## src/rtl/id_ex_hazard_stage.sv

```systemverilog
// id_ex_hazard_stage: ID/EX pipeline register with load-use/RAW hazard detection, operand forwarding, flush and stall counter.
module id_ex_hazard_stage #(
  parameter int DataWidth  = 32,
  parameter int RegAddress = 5,
  parameter int CtrlWidth  = 12,
  parameter int ForwardEn  = 1,
  parameter int CntWidth   = 16
) (
  input  logic                  clk,
  input  logic                  rst,
  input  logic                  id_valid,
  output logic                  id_ready,
  input  logic [DataWidth-1:0]  id_pc,
  input  logic [CtrlWidth-1:0]  id_ctrl,
  input  logic                  id_load,
  input  logic                  id_reg_write,
  input  logic [RegAddress-1:0] id_rs1,
  input  logic [RegAddress-1:0] id_rs2,
  input  logic [RegAddress-1:0] id_rd,
  input  logic                  id_rs1_used,
  input  logic                  id_rs2_used,
  input  logic [DataWidth-1:0]  id_rs1_data,
  input  logic [DataWidth-1:0]  id_rs2_data,
  input  logic [DataWidth-1:0]  id_imm,
  input  logic [DataWidth-1:0]  ex_alu_result,
  input  logic [RegAddress-1:0] mem_rd,
  input  logic                  mem_reg_write,
  input  logic [DataWidth-1:0]  mem_fwd_data,
  input  logic [RegAddress-1:0] wb_rd,
  input  logic                  wb_reg_write,
  input  logic [DataWidth-1:0]  wb_data,
  input  logic                  flush,
  input  logic                  ex_ready,
  output logic                  ex_valid,
  output logic [DataWidth-1:0]  ex_pc,
  output logic [DataWidth-1:0]  ex_imm,
  output logic [DataWidth-1:0]  ex_rs1_val,
  output logic [DataWidth-1:0]  ex_rs2_val,
  output logic [CtrlWidth-1:0]  ex_ctrl,
  output logic [RegAddress-1:0] ex_rd,
  output logic                  ex_load,
  output logic                  ex_reg_write,
  output logic                  hazard_stall,
  output logic [CntWidth-1:0]   stall_cnt
);
  function automatic logic dep(input logic wr, input logic [RegAddress-1:0] rd,
                               input logic [RegAddress-1:0] src, input logic used);
    return wr && rd == src && src != '0 && used;
  endfunction

  logic dep_ex1, dep_ex2, dep_mem1, dep_mem2, dep_wb1, dep_wb2;
  logic hazard, hold, take;
  logic [DataWidth-1:0] rs1_fwd, rs2_fwd;

  assign dep_ex1  = dep(ex_valid && ex_reg_write, ex_rd, id_rs1, id_rs1_used);
  assign dep_ex2  = dep(ex_valid && ex_reg_write, ex_rd, id_rs2, id_rs2_used);
  assign dep_mem1 = dep(mem_reg_write, mem_rd, id_rs1, id_rs1_used);
  assign dep_mem2 = dep(mem_reg_write, mem_rd, id_rs2, id_rs2_used);
  assign dep_wb1  = dep(wb_reg_write, wb_rd, id_rs1, id_rs1_used);
  assign dep_wb2  = dep(wb_reg_write, wb_rd, id_rs2, id_rs2_used);

  // Without forwarding every in-flight producer blocks the consumer until it retires from WB.
  assign hazard = ForwardEn != 0
    ? id_valid && ex_valid && ex_load && (dep_ex1 || dep_ex2)
    : id_valid && (dep_ex1 || dep_ex2 || dep_mem1 || dep_mem2 || dep_wb1 || dep_wb2);
  assign hazard_stall = hazard && !flush;
  assign hold = ex_valid && !ex_ready;
  assign id_ready = flush || (!hold && !hazard);
  assign take = id_valid && !hazard;

  assign rs1_fwd = id_rs1 == '0 ? '0 : ForwardEn == 0 ? id_rs1_data :
                   dep_ex1 && !ex_load ? ex_alu_result : dep_mem1 ? mem_fwd_data :
                   dep_wb1 ? wb_data : id_rs1_data;
  assign rs2_fwd = id_rs2 == '0 ? '0 : ForwardEn == 0 ? id_rs2_data :
                   dep_ex2 && !ex_load ? ex_alu_result : dep_mem2 ? mem_fwd_data :
                   dep_wb2 ? wb_data : id_rs2_data;

  always_ff @(posedge clk or posedge rst) begin
    if (rst) begin
      ex_valid     <= 1'b0;
      ex_pc        <= '0;
      ex_imm       <= '0;
      ex_rs1_val   <= '0;
      ex_rs2_val   <= '0;
      ex_ctrl      <= '0;
      ex_rd        <= '0;
      ex_load      <= 1'b0;
      ex_reg_write <= 1'b0;
      stall_cnt    <= '0;
    end else begin
      if (hazard_stall && stall_cnt != '1) stall_cnt <= stall_cnt + CntWidth'(1);
      if (flush) ex_valid <= 1'b0;
      else if (!hold) begin
        ex_valid <= take;
        if (take) begin
          ex_pc        <= id_pc;
          ex_imm       <= id_imm;
          ex_rs1_val   <= rs1_fwd;
          ex_rs2_val   <= rs2_fwd;
          ex_ctrl      <= id_ctrl;
          ex_rd        <= id_rd;
          ex_load      <= id_load;
          ex_reg_write <= id_reg_write;
        end
      end
    end
  end
endmodule

```

## config.mk

```make
export PLATFORM = asap7
export DESIGN_NAME = id_ex_hazard_stage
export DESIGN_NICKNAME = d
export VERILOG_FILES = /design/src/rtl/id_ex_hazard_stage.sv
export SDC_FILE = /design/constraint.sdc
export NUM_CORES = 1
export LEC_CHECK = 0
export ABC_AREA = 1
export BUFFER_PORTS_ARGS = -buffer_cell BUFx4_ASAP7_75t_R
export CAP_MARGIN = 10
export CORE_MARGIN = 1
export CORE_UTILIZATION = 53
export CORNER = WC
export CTS_CLUSTER_DIAMETER = 10
export DETAILED_ROUTE_END_ITERATION = 6
export PLACE_DENSITY_LB_ADDON = 0.3
export RECOVER_POWER = 25
export SLEW_MARGIN = 20
export SYNTH_ARGS = -nofsm -noshare
export SYNTH_HDL_FRONTEND = slang
export SYNTH_SLANG_ARGS = --single-unit
```

## constraint.sdc

```tcl
# times in ps, capacitances in fF
create_clock -name clk -period 1040 [get_ports clk]
set_input_delay 52 -clock clk [delete_from_list [all_inputs] [get_ports clk]]
set_output_delay 52 -clock clk [all_outputs]
set_load 0.5 [all_outputs]
```

==> out/metrics.csv, run 1 <==
metric;value;unit
status;finished with violations;
violated checks;capacitance limit, slew limit;
Final Wtd Congestion;0.5951;
share of layout cells above drive strength 1;39.10;%
Slew headroom;-130.1;%
DP HPWL;3.730;mm
cell breakdown of the critical path;XOR2x2, NAND2x1, NOR2x1, NAND2x1, NAND2x1, AOI21x1, NAND2x1, BUFx2, OAI21x1;
first-pass GRT wire length;8.551;mm
minimum clock period;735.7;ps
Distinct cells, synth;27;
Worst R2R Start;ex_rd[1];
max_cap viols;1;
Hold Path Origin;mem_fwd_data[0];
HP Class;in -> reg;
Max Buffers Root-to-Sink;2;
area of the multi-input gates;94.52;sq um
post-synthesis compound-gate area fraction;30.05;%
clock network fraction of total power;26.6;%
Overflow after GRT;0;
Slew Limit Fails;55;
Post-Syn Instances;1395;
WS Path Type;reg -> reg;
Die Wd;20.28;um
diode count;0;
Critical Path Slowest Stage Cell;BUFx2;
Tcrit/Tclk final;70.74;%
via count;16600;
largest net degree at the start of global routing;92;
total global-route track usage;16.59;%
# setup viols final;0;
Final Hold Viols;0;
CP endpoint kind;register;
Sink Count;164;
drt first pass iters;4;
RR Endpoint;ex_rs2_val[19];
CTS resizes;0;
Comb power frac;39.0;%
core area;330.2;sq um
sequential power share;34.4;%
number of buffers created by CTS;17;
Worst Hold Path Cells;5;
insertion delay to the later sink of the worst-skew pair;131;ps
FF+latch area;62.17;sq um
WL/cell;2.389;um
CTS clk-pin slew, worst paths;25;ps
setup TNS after final layout;0;ps
H-Tree Depth;4;
internal power;0.0003172;W
Power Density;1877;nW/um^2
Die ar.;411.2;sq um
RSZ-0062 raised after global routing;no;
main combinational cell family by area after synthesis;compound AO/OA/AOI/OAI gates;
vias per inst;6.888;
initial DRC count;263;
sequential area share after synthesis;35.11;%
Crit Path Max Fanout;23;
peak supply drop;0.001001;V
CTS tree;built;
placed cell area;226.0;sq um
R2R cell count;9;
post-route core utilization;77.98;%
postcts setup bufs;0;
Sw Ratio;33.76;%
antenna viol nets, final;0;
drc violations;0;
most frequent CP cell;NAND2x1;
Worst EP arrival;823;ps
routed length on M4;874;um
total wire length;5.757;mm
num rows;67;
LEAKAGE;2918;nW
Max stage delay on crit path;136;ps
nets;2535;
Filler cells;1444;
fmax;1359;MHz
WL M3;2.844;mm
Starting Density;53.63;%
die height;20.28;um
CTS Hold Bufs;311;
adder-cell share of the synthesized area;0;%
Synth Warn #;1;
Post-Syn Area;177.1;sq um
Worst Setup Start Kind;register;
Root Buffer;BUFx4;
Worst Hold Path EP;ex_rs1_val[0];
Reg2Reg Setup Slack;304;ps
simple-gate share of the synthesized area;19.25;%
# IOs;438;
xor/xnor share of the synthesized area;4.076;%
M2 WL;1.653;mm
area grow syn2layout;45.40;%
vias in the first global route;15940;
Mapped Avg Cell Area;0.1269;sq um
register bit total from synthesis;164;
skew final;9.616;ps
Final Instance Area;257.5;sq um
P_sw;0.0001631;W
actual slew at the worst max-slew pin;736.3;ps
# port buffers;437;
CP required;1127;ps
-- flip-flops by register name (all words and copies together), names as in the netlist --
signal        cells
ex_rd             5
ex_valid          1
stall_cnt        16
ex_pc            32
ex_reg_write      1
ex_imm           32
ex_load           1
ex_rs2_val       32
ex_ctrl          12
ex_rs1_val       32
-- Yosys cell counts --
library cell	n	area, sq um
BUFx3	22	1.925
NOR2x1	121	10.59
OR3x1	1	0.08748
XOR2x2	31	4.972
OAI21x1	266	31.03
NAND3x1	49	7.859
OR2x2	1	0.08748
AOI22x1	4	0.5832
BUFx2	62	4.520
NAND3x2	1	0.2916
INVx2	6	0.3499
NAND2x2	5	0.7290
INVx1	248	10.85
BUFx12f	1	0.2624
BUFx4f	4	0.4666
XNOR2x2	14	2.245
TIEHIx1	1	0.04374
NAND2x1	137	11.98
AOI21x1	72	8.398
AO21x1	151	13.21
INVx3	1	0.07290
NOR3x1	5	0.8019
DFFASRHQNx1	164	62.17
AND2x2	5	0.4374
BUFx6f	13	1.895
NOR2x2	6	0.8748
AND3x1	4	0.3499
-- final cells by class --
cell class / count / share of cell area (%)
Tie cell: 164 / 2.786
Tap cell: 134 / 1.518
Multi-Input combinational cell: 873 / 36.71
Clock buffer: 18 / 1.376
Inverter: 255 / 4.400
Sequential cell: 164 / 24.15
Clock inverter: 14 / 0.8891
Timing Repair Buffer: 788 / 28.17
-- metrics by stage --
step	worst slack (ps)	hold WS [ps]	total power (W)	cells
2_1_floorplan	201.2	62.59	0.0002600	1558
3_3_place_gp	328.9	82.65	0.0003303	2047
3_5_place_dp	322.5	83.94	0.0003323	2051
4_1_cts	315.9	0.6723	0.0004745	2394
5_1_grt	274.9	1.947	0.0004956	2410
6_report	304.3	7.677	0.0004832	2410
-- worst max-delay path: cells and delay by family, from the launching register on --
family,cells,cell delay [ps]
buffers and inverters,1,136
and+or+nand+nor,5,202
DFF,1,133
xor gates and xnor gates,1,63
AOI/OAI and AO/OA,2,143
-- cell families after synthesis --
logic type,after synthesis
flops,164
xor+xnor,45
compound gates,493
other cells,1
simple gates,335
buf+inv,357
-- routing by layer --
layer | track usage, % | share of wire, % | vias to the layer above
M4 | 6.679 | 15 | 332
M6 | 0.1537 | 0.087 | 0
M2 | 33.50 | 29 | 8645
M7 | 0 | 0 | -
M3 | 34.46 | 49 | 1654
M1 | - | - | 5966
M5 | 6.531 | 6.6 | 2
-- power groups by stage --
stage	Combinational (W)	Sequential [W]	Clock (W)
after floorplan	0.0000965	0.000164	0
after global placement	0.000164	0.000167	0
after detailed placement	0.000165	0.000167	0
after CTS	0.000182	0.000165	0.000127
after global routing	0.000196	0.000167	0.000133
final	0.000188	0.000166	0.000129
-- cell usage in the layout, fill, tap and decap left out --
cell type     instances
BUFx4               438
BUFx2               326
OAI21x1             266
INVx1               248
DFFASRHQNx1         164
TIEHIx1             164
AO21x1              151
NAND2x1             137
NOR2x1              121
AOI21x1              72
NAND3x1              49
XOR2x2               31
BUFx10               21
XNOR2x2              14
INVx3                 7
NOR2x2                6
BUFx3                 6
NOR3x1                5
AND2x2                5
NAND2x2               5
AND3x1                4
AOI22x1               4
INVx6                 4
CKINVDCx5p33          3
INVx4                 3
BUFx16f               3
BUFx6f                3
BUFx4f                3
BUFx5                 3
INVx2                 2
BUFx12f               2
OR3x1                 1
NAND3x2               1
OR2x2                 1
INVx5                 1
CKINVDCx6p67          1
BUFx8                 1
-- worst max path at each step --
stage	start	to	slack [ps]	cells after the start
after global placement	ex_rd[1]	ex_rs2_val[13]	329	9
after CTS	ex_rd[1]	ex_rs2_val[19]	316	9
final	ex_rd[1]	ex_rs2_val[19]	304	9
after floorplan	rst	ex_ctrl[0]	201	1
after detailed placement	ex_rd[1]	ex_rs2_val[25]	323	9
after global routing	ex_rd[1]	ex_rs2_val[19]	275	9
No activity file was read; power rests on OpenSTA's default activity.
==> run 2, diff against run 1 <==
==> constraint.sdc (replaced) <==
# times in ps, capacitances in fF
create_clock -name clk -period 710 [get_ports clk]
set_input_delay 35.5 -clock clk [delete_from_list [all_inputs] [get_ports clk]]
set_output_delay 35.5 -clock clk [all_outputs]
set_load 0.5 [all_outputs]
==> run 2 against run 1 <==
Compared with the run above: the flow finishes with violations (slew limit); clock skew grew 1.7 ps; hold slack lost 1.4 ps; sequential share of layout area shrank 1.3 points; critical path type unchanged.
==> out/metrics.csv, run 2 (same netlist as run 1, synthesis figures left out) <==
metric;value;unit;change
status;finished with violations;;
violated checks;slew limit;;
total global-route track usage;17.54;%;+0.94 points
# port buffers;437;;unchanged
routed length on M4;1.004;mm;+15%
post-route core utilization;82.37;%;+4.4 points
WL M3;3.159;mm;+11%
clock network fraction of total power;26.3;%;-0.3 points
placed cell area;226.4;sq um;+0.18%
Comb power frac;41.3;%;+2.3 points
largest net degree at the start of global routing;82;;-11%
final hold slack;6.270;ps;-1.407 ps
first-pass GRT wire length;8.982;mm;+5.0%
Root Buffer;BUFx4;;
M2 WL;1.721;mm;+4.1%
postcts setup bufs;0;;unchanged
skew final;11.34;ps;+1.724 ps
vias per inst;6.906;;+0.27%
cell count after placement;2057;;+0.29%
CP required;807;ps;-321 ps
Place WS;97.37;ps;-225.1 ps
Slew headroom;-60.46;%;+70 points
nets;2751;;+8.5%
actual slew at the worst max-slew pin;513.5;ps;-222.9 ps
CTS tree;built;;
Filler cells;1220;;-16%
max_cap viols;0;;-1
CTS resizes;0;;unchanged
Power Density;2771;nW/um^2;+48%
Sw Ratio;34.79;%;+1.0 points
core area;330.2;sq um;unchanged
WS Path Type;reg -> reg;;
DP HPWL;3.771;mm;+1.1%
sequential power share;32.4;%;-2.0 points
Final Instance Area;272.0;sq um;+5.6%
Worst EP arrival;790;ps;-33 ps
CTS clk-pin slew, worst paths;29;ps;+3 ps
commonest non-fill, non-tap cell in the layout;BUFx2;;
die height;20.28;um;unchanged
Die Wd;20.28;um;unchanged
diode count;0;;unchanged
WL/cell;2.406;um;+0.73%
Final Wtd Congestion;0.5808;;-2.4%
Final Hold Viols;0;;unchanged
Die ar.;411.2;sq um;unchanged
Slew Limit Fails;133;;+140%
via count;18140;;+9.3%
peak supply drop;0.001927;V;+93%
final worst slack;17.02;ps;-287.3 ps
minimum clock period;693.0;ps;-42.73 ps
number of buffers created by CTS;17;;unchanged
commonest non-fill, non-tap cells in the layout;550 x BUFx2, 438 x BUFx4, 266 x OAI21x1;;
drt first pass iters;4;;unchanged
fmax;1443;MHz;+6.2%
CP endpoint kind;register;;
LEAKAGE;3081;nW;+5.6%
Overflow after GRT;0;;unchanged
insertion delay to the later sink of the worst-skew pair;131;ps;about the same
num rows;67;;unchanged
vias in the first global route;16690;;+4.7%
Tcrit/Tclk final;97.60;%;+27 points
P_sw;0.0002622;W;+61%
Starting Density;53.63;%;unchanged
antenna viol nets, final;0;;unchanged
Sink Count;164;;unchanged
initial DRC count;349;;+33%
total wire length;6.319;mm;+9.8%
fin cells;2626;;+9.0%
# IOs;438;;unchanged
Max Buffers Root-to-Sink;2;;unchanged
H-Tree Depth;4;;unchanged
drc violations;0;;unchanged
share of layout cells above drive strength 1;44.38;%;+5.3 points
# setup viols final;0;;unchanged
area grow syn2layout;53.59;%;
HP Class;in -> reg;;
internal power;0.0004884;W;+54%
Crit Path Max Fanout;33;;+43%
Worst Setup Start Kind;register;;
## run 2: cell types whose count changed in the layout (fill, tap and decap cells not counted), sizes merged
cell	previous run	this run
CKINVDC	4	5
BUF	806	1021
## run 2: final timing paths
kind                                  from             end  slack, ps  depth (start not counted)
max                               ex_rd[1]   ex_rs2_val[3]         17                         11
max in group asynchronous              rst  ex_rs1_val[22]        222                          6
min reg2reg                   stall_cnt[9]    stall_cnt[9]         84                          1
max reg2reg                       ex_rd[1]   ex_rs2_val[3]         17                         11
min in group asynchronous              rst    stall_cnt[5]        138                          5
min                        mem_fwd_data[2]   ex_rs2_val[2]          6                          6
## run 2: power by group through the flow
stage,Combinational [W],Sequential (W),Clock (W)
2_1_floorplan,0.000141,0.000238,0
5_1_grt,0.000322,0.000245,0.000203
6_report,0.000311,0.000244,0.000198
4_1_cts,0.000289,0.000241,0.000195
3_3_place_gp,0.000238,0.000244,0
3_5_place_dp,0.000241,0.000245,0
## run 2: layout make-up
| cell class | count | area [sq um] | area share [%] |
|---|---|---|---|
| timing repair buffer | 1004 | 86.68 | 31.87 |
| sequential | 164 | 62.17 | 22.86 |
| multi-input combinational | 873 | 94.52 | 34.75 |
| tap | 134 | 3.907 | 1.437 |
| tie | 164 | 7.173 | 2.638 |
| clock inverter | 15 | 2.843 | 1.045 |
| clock buffer | 17 | 3.368 | 1.238 |
| inverter | 255 | 11.31 | 4.160 |
## run 2: repair_timing
action                                  4_1_cts  5_1_grt
endpoints found under the setup margin        0        0
hold endpoints to repair                    228       70
hold buffers                                421      113
## run 2: per-layer routing
metal	track usage [%]	vias up	share of wire (%)
M1	-	6398	-
M5	7.386	2	6.8
M4	7.203	371	16
M3	36.55	1893	50
M6	0	0	0.032
M2	34.76	9471	27
M7	0	-	0
## run 2: per-stage QoR
step	setup TNS, ps	total power [W]
finish	0	0.0007537
global route	-0.7258	0.0007706
CTS	0	0.0007247
detailed placement	0	0.0004857
global placement	0	0.0004827
floorplan	0	0.0003791
## run 2: critical path, cell delays in order, from the launching register on
cell and delay [ps]:
DFFASRHQNx1 137, XNOR2x2 59, NOR2x1 21, NAND2x1 26
NOR2x2 31, NAND2x2 68, INVx3 116, NAND2x1 60
OAI21x1 29, BUFx2 36, OAI21x1 17, BUFx2 35
==> run 3, diff against run 2 <==
--- a/config.mk
+++ b/config.mk
@@ -9,8 +9,9 @@
 export BUFFER_PORTS_ARGS = -buffer_cell BUFx4_ASAP7_75t_R
 export CAP_MARGIN = 10
 export CORE_MARGIN = 1
-export CORE_UTILIZATION = 53
+export CORE_UTILIZATION = 54
 export CORNER = WC
+export CTS_BUF_LIST = BUFx8_ASAP7_75t_R
 export CTS_CLUSTER_DIAMETER = 10
 export DETAILED_ROUTE_END_ITERATION = 6
 export PLACE_DENSITY_LB_ADDON = 0.3
==> run 3 against run 2 <==
Compared with the run above: the flow still finishes with violations (slew limit); fmax grew 9.3%; critical path depth shrank 3; wire length shrank 20%; final area shrank 12%; combinational power shrank 19%; power shrank 13%; worst setup slack gained 59 ps; clock-buffer cell count is the same; flip-flop and latch count is the same; sequential share of layout area grew 3.2 points.
==> out/metrics.csv, run 3 (same netlist as run 1, synthesis figures left out) <==
metric;value;unit;change
status;finished with violations;;
violated checks;slew limit;;
Max Buffers Root-to-Sink;2;;unchanged
insertion delay to the later sink of the worst-skew pair;95;ps;-36 ps
Sink Count;164;;unchanged
via count;15030;;-17%
Sw Ratio;33.89;%;-0.90 points
H-Tree Depth;4;;unchanged
max_cap viols;0;;unchanged
antenna viol nets, final;0;;unchanged
largest net degree at the start of global routing;99;;+21%
postcts setup bufs;0;;unchanged
Final Hold Viols;0;;unchanged
Tcrit/Tclk final;89.31;%;-8.3 points
vias in the first global route;14400;;-14%
Filler cells;1571;;+29%
WS Path Type;reg -> out;;
diode count;0;;unchanged
post-route core utilization;74.31;%;-8.1 points
Slew headroom;-51.26;%;+9.2 points
CTS tree;built;;
sequential power share;36.8;%;+4.4 points
actual slew at the worst max-slew pin;484.0;ps;-29.42 ps
Die Wd;20.11;um;-0.84%
area grow syn2layout;34.87;%;
die height;20.11;um;-0.84%
Worst Setup Start Kind;register;;
first-pass GRT wire length;7.669;mm;-15%
commonest non-fill, non-tap cell in the layout;BUFx4;;
Starting Density;55.09;%;+1.5 points
WL/cell;2.335;um;-3.0%
Die ar.;404.3;sq um;-1.7%
skew final;7.346;ps;-3.993 ps
Power Density;2751;nW/um^2;-0.73%
total global-route track usage;15.03;%;-2.5 points
internal power;0.0004317;W;-12%
CTS clk-pin slew, worst paths;30;ps;+2 ps
Comb power frac;38.1;%;-3.2 points
drc violations;0;;unchanged
total wire length;5.071;mm;-20%
# setup viols final;0;;unchanged
minimum clock period;634.1;ps;-58.91 ps
FF+latch area;62.17;sq um;unchanged
Crit Path Max Fanout;14;;-58%
DP HPWL;3.701;mm;-1.9%
Worst EP arrival;599;ps;-191 ps
setup TNS after final layout;0;ps;unchanged
Slew Limit Fails;64;;-52%
Root Buffer;BUFx8;;
RSZ-0062 raised after global routing;no;;
share of layout cells above drive strength 1;32.01;%;-12 points
peak supply drop;0.001581;V;-18%
P_sw;0.0002226;W;-15%
# IOs;438;;unchanged
drt first pass iters;4;;unchanged
area of the multi-input gates;94.52;sq um;unchanged
nets;2299;;-16%
CTS Hold Bufs;86;;-80%
CP endpoint kind;output port;;
number of buffers created by CTS;17;;unchanged
core area;321.4;sq um;-2.7%
HP Class;in -> reg;;
# port buffers;437;;unchanged
initial DRC count;296;;-15%
num rows;66;;-1.5%
Final Wtd Congestion;0.5955;;+2.5%
Overflow after GRT;0;;unchanged
commonest non-fill, non-tap cells in the layout;437 x BUFx4, 266 x OAI21x1, 249 x INVx1;;
LEAKAGE;2631;nW;-15%
CP required;675;ps;-132 ps
vias per inst;6.918;;+0.18%
fmax;1577;MHz;+9.3%
clock network fraction of total power;25.0;%;-1.3 points
CTS resizes;0;;unchanged
[run 3: area by class of cell]
class	count	share of cell area, %
Clock inverter	15	1.062
Sequential cell	164	26.03
Multi-Input combinational cell	873	39.58
Tap cell	132	1.612
Tie cell	164	3.004
Clock buffer	17	1.245
Inverter	255	4.738
Timing Repair Buffer	552	22.73
[run 3: final timing paths]
check | from | endpoint | slack (ps) | cells after the start
max | ex_rd[1] | hazard_stall | 76 | 8
min | id_pc[26] | ex_pc[26] | 7 | 3
max reg2reg | ex_rd[2] | ex_imm[22] | 135 | 11
min reg2reg | stall_cnt[9] | stall_cnt[9] | 84 | 1
max in group asynchronous | rst | ex_imm[14] | 209 | 6
min in group asynchronous | rst | stall_cnt[5] | 27 | 4
[run 3: layer usage]
layer	track usage, %	routed length, um	vias to the layer above
M1	-	-	5494
M2	30.79	1527	7917
M3	30.17	2428	1315
M4	6.596	756	300
M5	6.350	360	0
M6	0	0	0
M7	0	0	-
[run 3: critical path, cell delays in order (launching register included)]
cell and delay (ps):
DFFASRHQNx1 126, XNOR2x2 72, NOR2x1 20, NAND2x1 16
NOR2x1 33, OAI21x1 31, NOR2x2 36, BUFx2 92
BUFx4 70
[run 3: stage by stage]
step	total power, W	setup WS, ps	area (sq um)	hold WS (ps)	instances
after detailed placement	0.0004855	161.2	226.1	83.70	2049
after global placement	0.0004824	170.5	226.1	83.22	2049
after floorplan	0.0003791	239.4	184.2	46.09	1558
after CTS	0.0006541	74.80	237.9	3.726	2167
final	0.0006569	75.93	238.8	6.781	2172
after global routing	0.0006771	53.50	238.8	1.140	2172
[run 3: power by group through the flow]
stage	Combinational [W]	Clock, W	Sequential [W]
floorplan	0.000141	0	0.000238
global placement	0.000238	0	0.000244
detailed placement	0.000241	0	0.000245
CTS	0.000248	0.000165	0.000241
global route	0.000262	0.000172	0.000244
finish	0.000251	0.000164	0.000242
